File: config.mk
export PLATFORM = ihp-sg13g2
export DESIGN_NAME = row_mem_read_sched_flat
export DESIGN_NICKNAME = d
export VERILOG_FILES = /design/src/rtl/row_mem_read_sched_if.sv /design/src/rtl/row_mem_read_sched.sv /design/src/flat_wrapper.sv
export SDC_FILE = /design/constraint.sdc
export NUM_CORES = 1
export LEC_CHECK = 0
export BUFFER_PORTS_ARGS = -buffer_cell sg13g2_buf_4
export CAP_MARGIN = 20
export CORE_ASPECT_RATIO = 1.2
export CORE_MARGIN = 30
export CORE_UTILIZATION = 50
export DETAILED_ROUTE_END_ITERATION = 10
export PLACE_DENSITY_LB_ADDON = 0.12
export SLEW_MARGIN = 30
export SYNTH_ARGS = -nofsm -noshare
export SYNTH_HDL_FRONTEND = slang
export SYNTH_SLANG_ARGS = --single-unit
File: constraint.sdc
create_clock -name clk -period 3.6 [get_ports clk]
set_input_delay 0.36 -clock clk [delete_from_list [all_inputs] [get_ports clk]]
set_output_delay 0.36 -clock clk [all_outputs]
set_load 0.02 [all_outputs]
File: src/rtl/row_mem_read_sched_if.sv
// Port-B read bus between the core start/done logic, the read sequencer and the PE array.
// The sequencer uses the slave modport.
interface row_mem_read_sched_if #(
    parameter int IA_ADDR_W = 6,
    parameter int W_ADDR_W  = 7
);
    logic                 start;
    logic [2:0]           K;
    logic [5:0]           IMG_W;
    logic [7:0]           OC;
    logic [2:0]           STRIDE;
    logic                 hold;
    logic                 rd_en;
    logic [IA_ADDR_W-1:0] ia_addr;
    logic [W_ADDR_W-1:0]  w_addr;
    logic                 pe_valid;
    logic                 pe_first;
    logic                 pe_last;
    logic [4:0]           pe_col;
    logic [4:0]           pe_oc;
    logic                 busy;
    logic                 done;
    logic                 cfg_err;

    modport master (
        output start, K, IMG_W, OC, STRIDE, hold,
        input  rd_en, ia_addr, w_addr, pe_valid, pe_first, pe_last,
               pe_col, pe_oc, busy, done, cfg_err
    );

    modport slave (
        input  start, K, IMG_W, OC, STRIDE, hold,
        output rd_en, ia_addr, w_addr, pe_valid, pe_first, pe_last,
               pe_col, pe_oc, busy, done, cfg_err
    );
endinterface

File: src/rtl/row_mem_read_sched.sv
// Read-side sequencer for the IA and weight row memories: walks oc / x / kw, drives
// port-B enable and addresses, and delays PE tags by the row memory read latency.
//
// state | meaning
// IDLE  | waiting for start; config latched on an accepted start
// RUN   | issuing one read per cycle unless hold is high
// DRAIN | last read issued, waiting RD_LAT cycles for data to reach the PEs
// DONE  | one-cycle done pulse, back to IDLE
module row_mem_read_sched #(
    parameter int IA_ADDR_W = 6,
    parameter int W_ADDR_W  = 7,
    parameter int RD_LAT    = 1
) (
    input  logic                 clk,
    input  logic                 resetn,
    row_mem_read_sched_if.slave  bus
);

    typedef enum logic [1:0] {
        IDLE  = 2'd0,
        RUN   = 2'd1,
        DRAIN = 2'd2,
        DONE  = 2'd3
    } state_t;

    // {valid, first, last, col[4:0], oc[4:0]}
    localparam int TAG_W = 13;

    state_t                    state_q, state_d;
    logic [2:0]                k_q, k_d;
    logic [5:0]                imgw_q, imgw_d;
    logic [7:0]                oc_q, oc_d;
    logic [2:0]                stride_q, stride_d;
    logic                      cfg_err_q, cfg_err_d;
    logic [1:0]                kw_q, kw_d;
    logic [4:0]                x_q, x_d;
    logic [4:0]                occ_q, occ_d;
    logic [2:0]                drain_q, drain_d;
    logic [IA_ADDR_W-1:0]      ia_hold_q, ia_hold_d;
    logic [W_ADDR_W-1:0]       w_hold_q, w_hold_d;
    logic [RD_LAT-1:0][TAG_W-1:0] pipe_q, pipe_d;

    logic                      issue;
    logic                      kw_last, x_last, oc_last;
    logic                      cfg_legal;
    logic [IA_ADDR_W-1:0]      ia_cur;
    logic [W_ADDR_W-1:0]       w_cur;
    logic [TAG_W-1:0]          stage_in;
    logic [TAG_W-1:0]          pipe_out;

    // IMG_W=32 with STRIDE=2 would need ia_addr 64, so it is rejected here.
    assign cfg_legal = (bus.K >= 3'd1) && (bus.K <= 3'd3) &&
                       (bus.IMG_W != 6'd0) && (bus.IMG_W <= 6'd32) &&
                       (bus.OC != 8'd0) && (bus.OC <= 8'd32) &&
                       (bus.STRIDE >= 3'd1) && (bus.STRIDE <= 3'd2) &&
                       !((bus.STRIDE == 3'd2) && (bus.IMG_W == 6'd32));

    assign issue   = (state_q == RUN) && !bus.hold;
    assign kw_last = ({1'b0, kw_q} == (k_q - 3'd1));
    assign x_last  = ({1'b0, x_q} == (imgw_q - 6'd1));
    assign oc_last = ({3'b000, occ_q} == (oc_q - 8'd1));

    assign ia_cur = IA_ADDR_W'(x_q) * IA_ADDR_W'(stride_q) + IA_ADDR_W'(kw_q);
    assign w_cur  = W_ADDR_W'(occ_q) * W_ADDR_W'(k_q) + W_ADDR_W'(kw_q);

    assign stage_in = issue ? {1'b1, (kw_q == 2'd0), kw_last, x_q, occ_q} : '0;

    always_comb begin
        state_d   = state_q;
        k_d       = k_q;
        imgw_d    = imgw_q;
        oc_d      = oc_q;
        stride_d  = stride_q;
        cfg_err_d = cfg_err_q;
        kw_d      = kw_q;
        x_d       = x_q;
        occ_d     = occ_q;
        drain_d   = drain_q;
        ia_hold_d = ia_hold_q;
        w_hold_d  = w_hold_q;

        pipe_d    = pipe_q;
        pipe_d[0] = stage_in;
        for (int i = 1; i < RD_LAT; i++) begin
            pipe_d[i] = pipe_q[i-1];
        end

        case (state_q)
            IDLE: begin
                if (bus.start) begin
                    k_d       = bus.K;
                    imgw_d    = bus.IMG_W;
                    oc_d      = bus.OC;
                    stride_d  = bus.STRIDE;
                    cfg_err_d = !cfg_legal;
                    kw_d      = 2'd0;
                    x_d       = 5'd0;
                    occ_d     = 5'd0;
                    state_d   = cfg_legal ? RUN : DONE;
                end
            end
            RUN: begin
                if (issue) begin
                    ia_hold_d = ia_cur;
                    w_hold_d  = w_cur;
                    if (kw_last && x_last && oc_last) begin
                        state_d = DRAIN;
                        drain_d = 3'(RD_LAT);
                    end else if (!kw_last) begin
                        kw_d = kw_q + 2'd1;
                    end else begin
                        kw_d = 2'd0;
                        if (!x_last) begin
                            x_d = x_q + 5'd1;
                        end else begin
                            x_d   = 5'd0;
                            occ_d = occ_q + 5'd1;
                        end
                    end
                end
            end
            DRAIN: begin
                if (drain_q <= 3'd1) begin
                    state_d = DONE;
                    drain_d = 3'd0;
                end else begin
                    drain_d = drain_q - 3'd1;
                end
            end
            DONE: begin
                state_d = IDLE;
            end
            default: begin
                state_d = IDLE;
            end
        endcase
    end

    always_ff @(posedge clk) begin
        if (!resetn) begin
            state_q   <= IDLE;
            k_q       <= '0;
            imgw_q    <= '0;
            oc_q      <= '0;
            stride_q  <= '0;
            cfg_err_q <= 1'b0;
            kw_q      <= '0;
            x_q       <= '0;
            occ_q     <= '0;
            drain_q   <= '0;
            ia_hold_q <= '0;
            w_hold_q  <= '0;
            pipe_q    <= '0;
        end else begin
            state_q   <= state_d;
            k_q       <= k_d;
            imgw_q    <= imgw_d;
            oc_q      <= oc_d;
            stride_q  <= stride_d;
            cfg_err_q <= cfg_err_d;
            kw_q      <= kw_d;
            x_q       <= x_d;
            occ_q     <= occ_d;
            drain_q   <= drain_d;
            ia_hold_q <= ia_hold_d;
            w_hold_q  <= w_hold_d;
            pipe_q    <= pipe_d;
        end
    end

    assign pipe_out = pipe_q[RD_LAT-1];

    // Addresses follow the counters on an issue cycle and otherwise show the last issued read.
    assign bus.rd_en    = issue;
    assign bus.ia_addr  = issue ? ia_cur : ia_hold_q;
    assign bus.w_addr   = issue ? w_cur : w_hold_q;
    assign bus.pe_valid = pipe_out[12];
    assign bus.pe_first = pipe_out[11];
    assign bus.pe_last  = pipe_out[10];
    assign bus.pe_col   = pipe_out[9:5];
    assign bus.pe_oc    = pipe_out[4:0];
    assign bus.busy     = (state_q == RUN) || (state_q == DRAIN);
    assign bus.done     = (state_q == DONE);
    assign bus.cfg_err  = cfg_err_q;

endmodule

File: src/flat_wrapper.sv
// flat-port wrapper written by rule: the top's interface ports become plain ports
module row_mem_read_sched_flat 
#(
    parameter int IA_ADDR_W = 6,
    parameter int W_ADDR_W  = 7,
    parameter int RD_LAT    = 1
)
  (clk, resetn, bus_start, bus_K, bus_IMG_W, bus_OC, bus_STRIDE, bus_hold, bus_rd_en, bus_ia_addr, bus_w_addr, bus_pe_valid, bus_pe_first, bus_pe_last, bus_pe_col, bus_pe_oc, bus_busy, bus_done, bus_cfg_err);
  row_mem_read_sched_if #(.IA_ADDR_W(IA_ADDR_W), .W_ADDR_W(W_ADDR_W)) bus_i ();
  input  logic clk;
  input  logic resetn;
  input wire logic [$bits(bus_i.start)-1:0] bus_start;
  input wire logic [$bits(bus_i.K)-1:0] bus_K;
  input wire logic [$bits(bus_i.IMG_W)-1:0] bus_IMG_W;
  input wire logic [$bits(bus_i.OC)-1:0] bus_OC;
  input wire logic [$bits(bus_i.STRIDE)-1:0] bus_STRIDE;
  input wire logic [$bits(bus_i.hold)-1:0] bus_hold;
  output wire logic [$bits(bus_i.rd_en)-1:0] bus_rd_en;
  output wire logic [$bits(bus_i.ia_addr)-1:0] bus_ia_addr;
  output wire logic [$bits(bus_i.w_addr)-1:0] bus_w_addr;
  output wire logic [$bits(bus_i.pe_valid)-1:0] bus_pe_valid;
  output wire logic [$bits(bus_i.pe_first)-1:0] bus_pe_first;
  output wire logic [$bits(bus_i.pe_last)-1:0] bus_pe_last;
  output wire logic [$bits(bus_i.pe_col)-1:0] bus_pe_col;
  output wire logic [$bits(bus_i.pe_oc)-1:0] bus_pe_oc;
  output wire logic [$bits(bus_i.busy)-1:0] bus_busy;
  output wire logic [$bits(bus_i.done)-1:0] bus_done;
  output wire logic [$bits(bus_i.cfg_err)-1:0] bus_cfg_err;
  assign bus_i.start = bus_start;
  assign bus_i.K = bus_K;
  assign bus_i.IMG_W = bus_IMG_W;
  assign bus_i.OC = bus_OC;
  assign bus_i.STRIDE = bus_STRIDE;
  assign bus_i.hold = bus_hold;
  assign bus_rd_en = bus_i.rd_en;
  assign bus_ia_addr = bus_i.ia_addr;
  assign bus_w_addr = bus_i.w_addr;
  assign bus_pe_valid = bus_i.pe_valid;
  assign bus_pe_first = bus_i.pe_first;
  assign bus_pe_last = bus_i.pe_last;
  assign bus_pe_col = bus_i.pe_col;
  assign bus_pe_oc = bus_i.pe_oc;
  assign bus_busy = bus_i.busy;
  assign bus_done = bus_i.done;
  assign bus_cfg_err = bus_i.cfg_err;
  row_mem_read_sched #(.IA_ADDR_W(IA_ADDR_W), .W_ADDR_W(W_ADDR_W), .RD_LAT(RD_LAT)) u_core (.clk(clk), .resetn(resetn), .bus(bus_i));
endmodule
# Yosys cells after proc, flatten, opt, wreduce, memory -nomap -nowiden

Cells that the tools add are included.

Reduce and logical (&&, ||, !) cells: 29
Add/subtract/negate cells: 9
Divide/modulo/power cells: 0
Multiply operators: 2
Bitwise operators: 0
Multiplexer cells: 29
Equality and inequality tests: 15
Shift operators: 0
Magnitude comparators: 7

Operators with widths:

| kind                  | number |
|---|---|
| $mux W5               | 9 |
| $pmux W5 S2           | 2 |
| $mux W2               | 9 |
| $mux W13              | 1 |
| $logic_and A1 B1 Y1   | 12 |
| $add A5 B1 Y5 const B | 2 |
| $ne A2 B1 Y1 const B  | 5 |
| $mux W3               | 3 |
| $eq A5 B8 Y1          | 1 |
| $le A8 B6 Y1 const B  | 1 |
| $pmux W2 S4           | 1 |
| $reduce_and A4 Y1     | 2 |
| $reduce_bool A8 Y1    | 1 |
| $sub A8 B1 Y8 const B | 1 |
| $add A7 B2 Y7         | 1 |
| $mul A5 B3 Y7         | 1 |
| $mux W7               | 1 |
| $add A6 B2 Y6         | 1 |
| $eq A5 B6 Y1          | 1 |
| $eq A6 B6 Y1 const B  | 1 |
| $ge A3 B1 Y1 const B  | 2 |
| $le A3 B2 Y1 const B  | 2 |
| $le A6 B6 Y1 const B  | 1 |
| $mul A5 B3 Y6         | 1 |
| other kinds (21)      | 29 |

Latch bits: 0
Logic and storage cells: 105
Flip-flop bits (word level): 64
Output and inout bits: 30
ROM bits: 0
Bits in writable memories: 0
Memories: 0

# Depth between registers and ports, before layout

Gate-level depths: netlist of the first run.

Word-level depth: 12
Gate-level depth with buffers: 10

# Worst setup path before layout of the first run

OpenSTA, ideal clock, no wires.

Path type: register -> output
From: reg u_core.x_q[1]
To: out bus_ia_addr[5]
Cell stages (with the launch flop): 11
Arrival: 1,527 ps
Path buffers: 2
Slack: 1,713 ps
Path through: dfrbpq_1 -> buf_8 -> buf_1 -> nand2_1 -> xor2_1 -> xnor2_1 -> a22oi_1 -> and2_1 -> nor3_1 -> or4_1 -> nor4_1

Cells in the longest elaborated chain, start to end: 3

Ends and longest elaborated chain:

| element                  | line                      | RTL |
|---|---|---|
| start: declaration       | row_mem_read_sched.sv:36  | `logic [4:0] x_q, x_d;` |
| start signal: assignment | row_mem_read_sched.sv:148 | `x_q <= '0;` |
| start signal: assignment | row_mem_read_sched.sv:162 | `x_q <= x_d;` |
| $mul A5 B3 Y6            | row_mem_read_sched.sv:63  | `assign ia_cur = IA_ADDR_W'(x_q) * IA_ADDR_W'(stride_q) + IA_ADDR_W'(kw_q);` |
| $add A6 B2 Y6            | row_mem_read_sched.sv:63  |  |
| $mux W6                  | row_mem_read_sched.sv:175 | `assign bus.ia_addr = issue ? ia_cur : ia_hold_q;` |
| end: declaration         | flat_wrapper.sv:19        | `output wire logic [$bits(bus_i.ia_addr)-1:0] bus_ia_addr;` |

Every way passes these cells.

# Worst setup path in the final report of the first run

From: reg u_core.stride_q[1]
To: out bus_ia_addr[5]

Cells in the longest elaborated chain, start to end: 3

Ends and longest elaborated chain:

| element                  | line                      | RTL |
|---|---|---|
| start: declaration       | row_mem_read_sched.sv:33  | `logic [2:0] stride_q, stride_d;` |
| start signal: assignment | row_mem_read_sched.sv:159 | `stride_q <= stride_d;` |
| $mul A5 B3 Y6            | row_mem_read_sched.sv:63  |  |
| $add A6 B2 Y6            | row_mem_read_sched.sv:63  |  |
| $mux W6                  | row_mem_read_sched.sv:175 |  |

Every way passes these cells.

==> metrics.md, run 1 <==
| Metric | Value |
|---|---|
| Worst path slowest cell | `dfrbpq_1` |
| H-tree depth | `4` |
| Global-route wire length before repair | `about 25000 um` |
| Crit start category | `flop` |
| CTS Hold Buffers Added | `0` |
| Period utilization | `between 60 and 70%` |
| RSZ-0062 raised after global routing | `no` |
| Peak VDD IR | `between 2 and 3 mV` |
| Residual DRC | `0` |
| Clk sink count | `64` |
| CTS buffer count | `17` |
| Antenna diodes | `0` |
| Post-route ant nets | `0` |
| Cell area after placement | `0.00939 mm^2` |
| Crit path DAT | `just over 2000 ps` |
| Worst Tran Pin Value | `between 500 and 600 ps` |
| R2r startpoint | `u_core.x_q[1]$_SDFFE_PN0P_` |
| Via count | `4237` |
| Layout cell share with drive strength beyond 1 | `10.7%` |
| Well Taps | `0` |
| GPL Wtd Cong | `0.531` |
| Dpl hpwl | `12600 um` |
| Setup_tns | `0 ps` |
| Inst Count DP | `710` |
| # Max-Cap Violations | `0` |
| Clock Skew | `between 5 and 6 ps` |
| Synthesis warning total | `1` |
| Antenna violations before repair | `0` |
| Multi-input logic area | `0.00461 mm^2` |
| CTS clk-pin slew, worst paths | `30 ps` |
| Critical path peak fanout | `8` |
| Yosys reg bits | `64` |
| Total iterations of the first detailed-routing run | `4` |
| Min-delay src | `bus_OC[2]` |
| Clock period minus worst slack | `2390 ps` |
| Cell row count | `37` |
| Pleak | `roughly 0.44 uW` |
| Sequential area share after synthesis | `a little under two fifths` |
| Final nets | `~750` |
| Top-area cell type share of the netlist area | `between 30% and 40%` |
| Yosys top cell by area | `dfrbpq_1` |
| Status | `complete, but fails checks` |
| FF+latch area | `about 0.0031 mm^2` |
| Fillers | `about 890` |
| Core Area | `between 0.015 and 0.02 mm^2` |
| IO buf count | `53` |
| Reg2reg end | `u_core.occ_q[0]$_SDFFE_PN0P_` |
| Max Clk Rate | `~420 MHz` |
| Area added between synthesis and finish | `22.3%` |
| Total GRT Usage | `6.19%` |
| Post CTS Setup Buffer Count | `0` |
| Final Max Tran Viols | `0` |
| Max-fanout violation count | `1` |
| Netlist Area Pre-Place | `between 0.008 and 0.009 mm^2` |
| Worst Path Required | `between 3000 and 4000 ps` |
| Root buffer cell | `buf_8` |
| Max Root-Sink Buffers | `2` |
| Final std cells w/o fill | `between 700 and 800` |
| # setup viols final | `0` |
| CTS tree | `done` |
| CTS-repair resized insts | `0` |
| Drt total wl | `approximately 16000 um` |
| Crit path cell chain | `buf_1 > nand2_1 > xor2_1 > xnor2_1 > o21ai_1 > and2_1 > nor3_1 > or4_1 > nor4_1 > buf_4` |
| Clk Latency, worst-skew pair | `around 290 ps` |
| Boundary pin count | `54` |
| Worst Hold Class | `input pin to flop` |
| Cell count after synthesis | `roughly 600` |
| Crit path largest cell delay | `220 ps` |
| Initial core utilization | `a little over 50%` |
| Largest cells by area after synthesis | `dfrbpq_1 (38%), nand2_1 (6.4%), xnor2_1 (6.3%)` |
| Avg Vias per Cell | `about 5.8` |
| Relative slew slack | `78.6%` |
| Count of final hold-check violations | `0` |
| Failing checks | `max-fanout violations` |
| Global route total overflow | `0` |
| PD cells | `~210 mW/mm^2` |
| Die Area | `roughly 0.036 mm^2` |
| Total power | `around 2100 uW` |
| Worst hold endpoint | `u_core.oc_q[2]$_SDFFE_PN0P_` |
| DRT iter0 DRCs | `about 210` |
| Critical path class | `flop to primary output` |
| DR WL/cell | `between 20 and 25 um` |
| Vias in the first global route | `between 4000 and 5000` |
| Pin count of the biggest net entering global routing | `17` |
| Design area | `about 0.010 mm^2` |
| Die height | `between 200 and 250 um` |
| Number of distinct library cells after synthesis | `35` |
| Reg2Reg Setup Slack | `1500 ps` |
| Util after Layout | `61.9%` |
| Die Wd | `around 180 um` |
| Mapped Avg Cell Area | `between 10 and 15 um^2` |
| Hold Crit Depth | `3` |
| Worst r2r path cells | `9` |
| Worst setup EP type | `primary output` |
[logic make-up after synthesis]
| group | count (synthesis) | share of synthesized area [%] |
|---|---|---|
| AOI/OAI and AO/OA | 114 | 13.7 |
| DFF | 64 | 37.8 |
| xor gates and xnor gates | 46 | 8.06 |
| and+or+nand+nor | 298 | 31.9 |
| other | 1 | 0.0876 |
| muxes | 9 | 1.97 |
| buffers and inverters | 66 | 6.50 |
[Yosys cell counts, drive strengths merged]
| master | number |
|---|---|
| dfrbpq | 64 |
| a22oi | 10 |
| or3 | 6 |
| or4 | 5 |
| mux2 | 9 |
| tiehi | 1 |
| nand2b | 32 |
| a221oi | 11 |
| and2 | 31 |
| o21ai | 42 |
| nand2 | 75 |
| xor2 | 10 |
| nor2 | 59 |
| nor3 | 19 |
| a21oi | 45 |
| and4 | 4 |
| xnor2 | 36 |
| and3 | 3 |
| nor4 | 12 |
| nand3 | 14 |
| nand4 | 11 |
| or2 | 9 |
| buf | 45 |
| inv | 21 |
| nor2b | 14 |
| a21o | 6 |
| nand3b | 4 |
[cell usage in the layout, fill, tap and decap left out]
cell,synthesis,final
nand2b_1,32,32
a21oi_1,45,45
tiehi,1,64
xnor2_1,36,36
buf_8,4,1
and4_1,4,4
nand3b_1,4,4
or2_1,9,9
inv_1,20,20
nor2_2,2,2
buf_16,0,16
nor2b_1,14,14
nor4_2,2,2
buf_4,2,53
a22oi_1,10,10
nor2_1,57,57
nor4_1,10,10
a221oi_1,11,11
inv_2,1,1
a21o_1,6,6
xor2_1,10,10
mux2_1,9,9
or4_1,5,5
nor3_2,1,1
and2_1,31,31
o21ai_1,42,42
nand2_2,2,2
dfrbpq_1,64,64
nand3_1,14,14
buf_1,30,41
nand4_1,11,11
nand2_1,73,73
or3_1,6,6
and3_1,3,3
nor3_1,18,18
[routing by layer]
metal / share of wire [%] / wire, um / global-route usage [%]
Metal2: 50 / 7930 / 15.2
Metal3: 45 / 7030 / 10.1
Metal4: 5.1 / 798 / 0
Metal5: 0.025 / 4 / 0
[power breakdown]
part | internal [uW] | switching, uW
registers | 994 | 15.8
clock network | 663 | 248
logic | 79.6 | 101
total | 1740 | 365
[through the flow]
stage          worst slack (ps)  hold slack, ps
2_1_floorplan              1710             272
5_1_grt                     978             213
4_1_cts                    1180             217
6_report                   1210             240
3_5_place_dp               1520             275
3_3_place_gp               1600             278
[state kept, by name, summed over array words and instances, names as in the netlist]
name / count
u_core.bus.cfg_err: 1
u_core.stride_q: 3
u_core.ia_hold_q: 6
u_core.kw_q: 2
u_core.imgw_q: 6
u_core.state_q: 2
u_core.drain_q: 3
u_core.occ_q: 5
u_core.x_q: 5
u_core.oc_q: 8
u_core.pipe_out: 13
u_core.k_q: 3
u_core.w_hold_q: 7
[critical path: cells and delay by family (launching register included)]
| kind | cells | cell delay [ps] |
|---|---|---|
| compound gates | 1 | 150 |
| xor+xnor | 2 | 320 |
| buf+inv | 2 | 340 |
| flops | 1 | 220 |
| simple gates | 5 | 720 |
[layout make-up]
| type | count | area share [%] |
|---|---|---|
| Multi-Input combinational cell | 467 | 45.4 |
| Sequential cell | 64 | 30.9 |
| Timing Repair Buffer | 94 | 10.5 |
| Clock buffer | 17 | 7.39 |
| Tie cell | 64 | 4.58 |
| Inverter | 21 | 1.15 |
[how the worst max path moves through the flow]
| stage | start | end | slack, ps | depth (start not counted) |
|---|---|---|---|---|
| final | u_core.stride_q[1]$_SDFFE_PN0P_ | bus_ia_addr[5] | 1210 | 10 |
| after floorplan | u_core.x_q[1]$_SDFFE_PN0P_ | bus_ia_addr[5] | 1710 | 10 |
| after global routing | u_core.stride_q[1]$_SDFFE_PN0P_ | bus_ia_addr[5] | 980 | 10 |
| after global placement | u_core.occ_q[0]$_SDFFE_PN0P_ | bus_w_addr[6] | 1600 | 9 |
| after detailed placement | u_core.stride_q[1]$_SDFFE_PN0P_ | bus_ia_addr[5] | 1520 | 10 |
| after CTS | u_core.stride_q[1]$_SDFFE_PN0P_ | bus_ia_addr[5] | 1180 | 10 |
Power figures use the tool's default switching activity.
==> run 2: changes to the inputs <==
==> constraint.sdc (replaced) <==
create_clock -name clk -period 2.4 [get_ports clk]
set_input_delay 0.24 -clock clk [delete_from_list [all_inputs] [get_ports clk]]
set_output_delay 0.24 -clock clk [all_outputs]
set_load 0.02 [all_outputs]
==> run 2 against run 1 <==
Net effect: the run still ends with max-fanout violations unresolved; sequential power rose by 50%; flip-flop and latch count did not move; clock skew rose by 3.2 ps; hold slack got worse by 110 ps; core utilization rose by 0.19 points; cell area rose by 0.30%; global-route usage rose by 0.12 points; critical path type unchanged.
==> metrics.md, run 2 (synthesis gave the netlist of run 1 again) <==
| Metric | Value |
|---|---|
| Total GRT Usage | `6.31% (was 6.19%)` |
| Crit path DAT | `1960 ps (was 2030 ps)` |
| Reg2Reg Setup Slack | `400 ps (was 1500 ps)` |
| Worst hold endpoint | `u_core.imgw_q[0]$_SDFFE_PN0P_ (was u_core.oc_q[2]$_SDFFE_PN0P_)` |
| Antenna violations before repair | `0 (unchanged)` |
| Dpl hpwl | `12700 um (was 12600 um)` |
| IO buf count | `53 (unchanged)` |
| Commonest cells after routing, fill and taps aside | `nand2_1 (73), dfrbpq_1 (64), tiehi (64), nor2_1 (57), buf_4 (53) (unchanged)` |
| Die height | `201 um (unchanged)` |
| Worst Path Required | `2160 ps (was 3240 ps)` |
| Root buffer cell | `buf_8 (unchanged)` |
| CTS buffer count | `17 (unchanged)` |
| Clock period minus worst slack | `~2200 ps` |
| Clock Skew | `8.64 ps (was 5.40 ps)` |
| Crit path cell chain | `buf_1 > nand2_1 > xor2_1 > xnor2_1 > a221oi_1 > a221oi_1 > o21ai_1 > a221oi_1 > buf_4 (was buf_1 > nand2_1 > xor2_1 > xnor2_1 > o21ai_1 > and2_1 > nor3_1 > or4_1 > nor4_1 > buf_4)` |
| Critical path peak fanout | `8 (unchanged)` |
| Cell row count | `37 (unchanged)` |
| Drt total wl | `15900 um (was 15800 um)` |
| Cell area after placement | `0.00940 mm^2 (was 0.00939 mm^2)` |
| Worst r2r path cells | `9 (unchanged)` |
| Global route total overflow | `0 (unchanged)` |
| # setup viols final | `0 (unchanged)` |
| Leading cell type in the layout, fill and taps excluded | `nand2_1 (unchanged)` |
| Fillers | `879 (was 891)` |
| H-tree depth | `4 (unchanged)` |
| Worst Tran Pin Value | `363 ps (was 536 ps)` |
| Max-fanout violation count | `1 (unchanged)` |
| Failing checks | `max-fanout violations (unchanged)` |
| Hold Crit Depth | `3 (unchanged)` |
| Final nets | `757 (was 753)` |
| Max Clk Rate | `454 MHz` |
| Crit start category | `flop (unchanged)` |
| Period utilization | `91.8%` |
| Worst Hold Class | `input pin to flop (unchanged)` |
| CTS clk-pin slew, worst paths | `30 ps (about the same)` |
| Well Taps | `0 (unchanged)` |
| Total iterations of the first detailed-routing run | `5 (was 4)` |
| Post-route ant nets | `0 (unchanged)` |
| Critical path class | `flop to primary output (unchanged)` |
| Final Max Tran Viols | `0 (unchanged)` |
| Worst path slowest cell | `dfrbpq_1 (unchanged)` |
| DRT iter0 DRCs | `251 (was 214)` |
| Max Root-Sink Buffers | `2 (unchanged)` |
| Boundary pin count | `54 (unchanged)` |
| Count of final hold-check violations | `0 (unchanged)` |
| Clk Latency, worst-skew pair | `300 ps (was 290 ps)` |
| Via count | `4287 (was 4237)` |
| Residual DRC | `0 (unchanged)` |
| Most used cell, CP | `a221oi_1` |
| PD cells | `311 mW/mm^2 (was 207 mW/mm^2)` |
| Max FFs per register | `13 (unchanged)` |
| Crit path largest cell delay | `270 ps (was 220 ps)` |
| Initial core utilization | `50.6% (unchanged)` |
| Die Area | `0.0357 mm^2 (unchanged)` |
| Reg2reg end | `u_core.occ_q[4]$_SDFFE_PN0P_ (was u_core.occ_q[0]$_SDFFE_PN0P_)` |
| GPL Wtd Cong | `0.532 (was 0.531)` |
| Antenna diodes | `0 (unchanged)` |
| Global-route wire length before repair | `25900 um (was 25400 um)` |
| Clk sink count | `64 (unchanged)` |
| Avg Vias per Cell | `5.86 (was 5.83)` |
| Peak VDD IR | `5.67 mV (was 2.69 mV)` |
| Pin count of the biggest net entering global routing | `17 (unchanged)` |
| Worst setup EP type | `primary output (unchanged)` |
| Relative slew slack | `85.5% (was 78.6%)` |
| CTS Hold Buffers Added | `0 (unchanged)` |
| Vias in the first global route | `4330 (was 4205)` |
| Pleak | `0.446 uW (was 0.445 uW)` |
| FF+latch area | `0.00314 mm^2 (unchanged)` |
| DR WL/cell | `21.7 um (about the same)` |
| # Max-Cap Violations | `0 (unchanged)` |
| Status | `complete, but fails checks (unchanged)` |
| Layout cell share with drive strength beyond 1 | `10.8% (was 10.7%)` |
| Largest delay contributor family on the critical path | `compound AO/OA/AOI/OAI gates (was simple AND/OR/NAND/NOR gates)` |
| Area added between synthesis and finish | `22.7% (was 22.3%)` |
| Die Wd | `178 um (unchanged)` |
| CTS tree | `done (unchanged)` |
| WP buf/inv | `2 (unchanged)` |
| R2r startpoint | `u_core.x_q[1]$_SDFFE_PN0P_ (unchanged)` |
| Min-delay src | `bus_IMG_W[0] (was bus_OC[2])` |
| Core Area | `0.0164 mm^2 (unchanged)` |
| Design area | `0.0102 mm^2 (was 0.0101 mm^2)` |
| Multi-input logic area | `0.00461 mm^2 (unchanged)` |
| Setup_tns | `0 ps (unchanged)` |
| CTS-repair resized insts | `0 (unchanged)` |
run 2: worst max path at each step:
stage | from | slack [ps] | end | cells after the start
global route | u_core.x_q[0]$_SDFFE_PN0P_ | -6 | bus_ia_addr[5] | 10
floorplan | u_core.x_q[1]$_SDFFE_PN0P_ | 630 | bus_ia_addr[5] | 10
global placement | u_core.x_q[1]$_SDFFE_PN0P_ | 520 | u_core.occ_q[4]$_SDFFE_PN0P_ | 9
detailed placement | u_core.x_q[1]$_SDFFE_PN0P_ | 440 | u_core.occ_q[4]$_SDFFE_PN0P_ | 9
finish | u_core.occ_q[3]$_SDFFE_PN0P_ | 200 | bus_w_addr[6] | 9
CTS | u_core.x_q[0]$_SDFFE_PN0P_ | 180 | bus_ia_addr[5] | 10
run 2: power by group:
part           switching, uW  internal (uW)
registers               23.4           1490
clock network            381            995
logic                    153            119
run 2: through the flow:
| step | util (%) | instances | power, uW | setup slack, ps | hold slack (ps) |
|---|---|---|---|---|---|
| after floorplan | - | 661 | 1710 | 633 | 272 |
| after global placement | 57.4 | 711 | 1790 | 518 | 286 |
| after detailed placement | 57.4 | 711 | 1800 | 440 | 292 |
| after CTS | 62.0 | 728 | 3190 | 178 | 101 |
| after global routing | 62.1 | 731 | 3280 | -6.40 | 90.3 |
| final | 62.1 | 731 | 3160 | 197 | 125 |
run 2: layout make-up:
| type | count | area share, % |
|---|---|---|
| sequential | 64 | 30.8 |
| timing repair buffer | 98 | 10.8 |
| multi-input combinational | 467 | 45.3 |
| clock buffer | 17 | 7.37 |
| tie | 64 | 4.57 |
| inverter | 21 | 1.14 |
run 2: repair_timing:
item | in CTS | in global routing
setup endpoints to repair | 0 | 1
endpoints found under the hold margin | 0 | 0
setup buffers | 0 | 3
run 2: worst min-delay path: cells and delay by family:
family	cells	cell delay, ps
compound gates	1	50
buf+inv	1	60
simple gates	1	30
run 2: per-layer routing:
layer | global-route usage (%) | up-vias | wire (um)
Metal4 | 0 | 0 | 458
Metal3 | 9.97 | 93 | 7200
Metal2 | 16.0 | 1918 | 8230
Metal5 | 0 | - | 0
Metal1 | - | 2276 | -
==> run 3: changes to the inputs <==
--- a/config.mk
+++ b/config.mk
@@ -8,9 +8,10 @@
 export BUFFER_PORTS_ARGS = -buffer_cell sg13g2_buf_4
 export CAP_MARGIN = 20
 export CORE_ASPECT_RATIO = 1.2
-export CORE_MARGIN = 30
+export CORE_MARGIN = 24
 export CORE_UTILIZATION = 50
 export DETAILED_ROUTE_END_ITERATION = 10
+export GPL_TIMING_DRIVEN = 0
 export PLACE_DENSITY_LB_ADDON = 0.12
 export SLEW_MARGIN = 30
 export SYNTH_ARGS = -nofsm -noshare
==> constraint.sdc (replaced) <==
create_clock -name clk -period 2.2 [get_ports clk]
set_input_delay 0.22 -clock clk [delete_from_list [all_inputs] [get_ports clk]]
set_output_delay 0.22 -clock clk [all_outputs]
set_load 0.02 [all_outputs]
==> run 3 against run 2 <==
Net effect: the run still ends with max-fanout violations unresolved; wire length rose by 17%; die area shrank 12%; critical path depth is 1 higher; clock skew decreased by 4.2 ps; sequential share of layout area fell by 1.7 points; clock power is 37% lower; critical path type unchanged; final cell count is 9.3% higher.
==> metrics.md, run 3 (synthesis gave the netlist of run 1 again) <==
| Metric | Value |
|---|---|
| Relative slew slack | `86.8% (was 85.5%)` |
| Antenna diodes | `0 (unchanged)` |
| Hold Crit Depth | `3 (unchanged)` |
| Leading cell type in the layout, fill and taps excluded | `buf_1 (was nand2_1)` |
| Crit path cell chain | `buf_2 > buf_2 > nand2_2 > xnor2_1 > xnor2_1 > a221oi_1 > a221oi_1 > o21ai_1 > a221oi_1 > buf_4 (was buf_1 > nand2_1 > xor2_1 > xnor2_1 > a221oi_1 > a221oi_1 > o21ai_1 > a221oi_1 > buf_4)` |
| Max-fanout violation count | `1 (unchanged)` |
| Final nets | `825 (was 757)` |
| Crit path DAT | `1860 ps (was 1960 ps)` |
| Clock Skew | `4.48 ps (was 8.64 ps)` |
| Area added between synthesis and finish | `30.5% (was 22.7%)` |
| Critical path class | `flop to primary output (unchanged)` |
| PD cells | `267 mW/mm^2 (was 311 mW/mm^2)` |
| Post-route ant nets | `0 (unchanged)` |
| Cell area after placement | `0.00975 mm^2 (was 0.00940 mm^2)` |
| Total iterations of the first detailed-routing run | `5 (unchanged)` |
| IO buf count | `52 (was 53)` |
| Max Clk Rate | `between 400 and 500 MHz` |
| Antenna violations before repair | `0 (unchanged)` |
| Count of final hold-check violations | `0 (unchanged)` |
| Crit path largest cell delay | `220 ps (was 270 ps)` |
| Global route total overflow | `0 (unchanged)` |
| Die Wd | `166 um (was 178 um)` |
| Layout cell share with drive strength beyond 1 | `18.8% (was 10.8%)` |
| Worst r2r path cells | `17 (was 9)` |
| Root buffer cell | `buf_4 (was buf_8)` |
| Avg Vias per Cell | `5.91 (was 5.86)` |
| WP depth | `10 (was 9)` |
| Dpl hpwl | `14300 um (was 12700 um)` |
| FF+latch area | `0.00315 mm^2 (was 0.00314 mm^2)` |
| Via count | `4719 (was 4287)` |
| # setup viols final | `0 (unchanged)` |
| Boundary pin count | `54 (unchanged)` |
| Max FFs per register | `13 (unchanged)` |
| Residual DRC | `0 (unchanged)` |
| Global-route wire length before repair | `28700 um (was 25900 um)` |
| Critical path peak fanout | `8 (unchanged)` |
| Cell row count | `36 (was 37)` |
| Well Taps | `0 (unchanged)` |
| CTS Hold Buffers Added | `0 (unchanged)` |
| Design area | `0.0108 mm^2 (was 0.0102 mm^2)` |
| GPL Wtd Cong | `0.510 (was 0.532)` |
| Die Area | `0.0313 mm^2 (was 0.0357 mm^2)` |
| Max Root-Sink Buffers | `2 (unchanged)` |
| Worst Tran Pin Value | `331 ps (was 363 ps)` |
| Initial core utilization | `52.0% (was 50.6%)` |
| Fillers | `806 (was 879)` |
| Worst Hold Class | `input pin to flop (unchanged)` |
| Drt total wl | `18600 um (was 15900 um)` |
| Worst setup EP type | `primary output (unchanged)` |
| CTS clk-pin slew, worst paths | `30 ps (about the same)` |
| Worst path slowest cell | `a221oi_1 (was dfrbpq_1)` |
| CTS tree | `done (unchanged)` |
| # Max-Cap Violations | `0 (unchanged)` |
| Core Area | `0.0159 mm^2 (was 0.0164 mm^2)` |
| Die height | `189 um (was 201 um)` |
| Commonest cells after routing, fill and taps aside | `buf_1 (74), tiehi (64), nand2_1 (63), buf_4 (59), nor2_1 (56) (was nand2_1 (73), dfrbpq_1 (64), tiehi (64), nor2_1 (57), buf_4 (53))` |
| Pin count of the biggest net entering global routing | `17 (unchanged)` |
| Failing checks | `max-fanout violations (unchanged)` |
| Total power | `2890 uW (was 3160 uW)` |
| Clk sink count | `64 (unchanged)` |
| DRT iter0 DRCs | `318 (was 251)` |
| Clock period minus worst slack | `~2100 ps` |
| Status | `complete, but fails checks (unchanged)` |
| Crit start category | `flop (unchanged)` |
| Total GRT Usage | `8.04% (was 6.31%)` |
| CTS buffer count | `17 (unchanged)` |
| Clk Latency, worst-skew pair | `340 ps (was 300 ps)` |
| H-tree depth | `4 (unchanged)` |
| Period utilization | `a little over nine tenths` |
| Most used cell, CP | `a221oi_1 (unchanged)` |
| Worst Path Required | `1980 ps (was 2160 ps)` |
| Multi-input logic area | `0.00470 mm^2 (was 0.00461 mm^2)` |
| Peak VDD IR | `4.21 mV (was 5.67 mV)` |
| Final Max Tran Viols | `0 (unchanged)` |
| Vias in the first global route | `4523 (was 4330)` |
| WP buf/inv | `3 (was 2)` |
| Largest delay contributor family on the critical path | `compound AO/OA/AOI/OAI gates (unchanged)` |
| Pleak | `0.388 uW (was 0.446 uW)` |
| DR WL/cell | `23.3 um (was 21.7 um)` |
==> run 3: changes by cell type in the layout (fill, tap and decap cells not counted), moves of 4 or more <==
cell      delta
a21oi_1      -4
a21oi_2      +4
buf_1       +30
buf_16      -15
buf_2       +14
buf_4        +6
buf_8       +33
dfrbpq_1    -10
dfrbpq_2    +10
nand2_1     -10
nand2_2     +10
==> run 3: final cells by class <==
| class | instances | share of cell area [%] |
|---|---|---|
| clock buffer | 17 | 3.62 |
| inverter | 21 | 1.14 |
| sequential | 64 | 29.2 |
| multi-input combinational | 467 | 43.4 |
| buffer | 39 | 4.08 |
| tie | 64 | 4.29 |
| timing repair buffer | 127 | 14.3 |
==> run 3: worst paths after layout <==
kind | start | slack [ps] | endpoint
setup reg to reg | u_core.k_q[2]$_SDFFE_PN0P_ | 140 | u_core.w_hold_q[6]$_SDFFE_PN0P_
setup / recovery | u_core.k_q[2]$_SDFFE_PN0P_ | 120 | bus_w_addr[6]
hold / removal | bus_OC[6] | 60 | u_core.oc_q[6]$_SDFFE_PN0P_
hold reg to reg | u_core.drain_q[2]$_SDFFE_PN0P_ | 300 | u_core.drain_q[2]$_SDFFE_PN0P_
==> run 3: power breakdown <==
group	internal [uW]	switching [uW]
combinational	168	197
sequential	1630	19.9
clock	548	328
total	2340	545
==> run 3: repair_timing <==
item / 4_1_cts / 5_1_grt
pin swaps: 9 / 26
resized for setup: 26 / 63
endpoints found under the hold margin: 0 / 0
endpoints found under the setup margin: 5 / 11
setup buffers: 16 / 26
==> run 3: per-layer routing <==
metal	track usage (%)	wire [um]	vias to the layer above
Metal3	11.8	7520	211
Metal1	-	-	2422
Metal2	21.1	9900	2082
Metal5	0	54	-
Metal4	0.240	1140	4
==> run 3: metrics by stage <==
step                      setup slack (ps)  cells  util, %  hold WS, ps  TNS [ps]
after global routing                 -93.4    799     67.9         24.2      -275
after global placement                 355    713     59.6          286         0
after CTS                            -4.25    780     65.0         40.0     -4.25
after detailed placement              71.6    747     61.2          292         0
after floorplan                        453    661        -          272         0
final                                  123    799     67.9         56.2         0
==> run 3: worst reg2reg max path, stage delays in order, from the launching register on <==
cell and delay [ps]:
dfrbpq_1 190, buf_2 90, buf_2 130, nand2_2 110, xnor2_1 120, xnor2_1 150, a221oi_1 80, a221oi_1 220
o21ai_1 80, a221oi_1 190, buf_1 110, buf_1 70, buf_1 70, buf_1 60, buf_1 60, buf_1 60
buf_1 60, and2_1 80
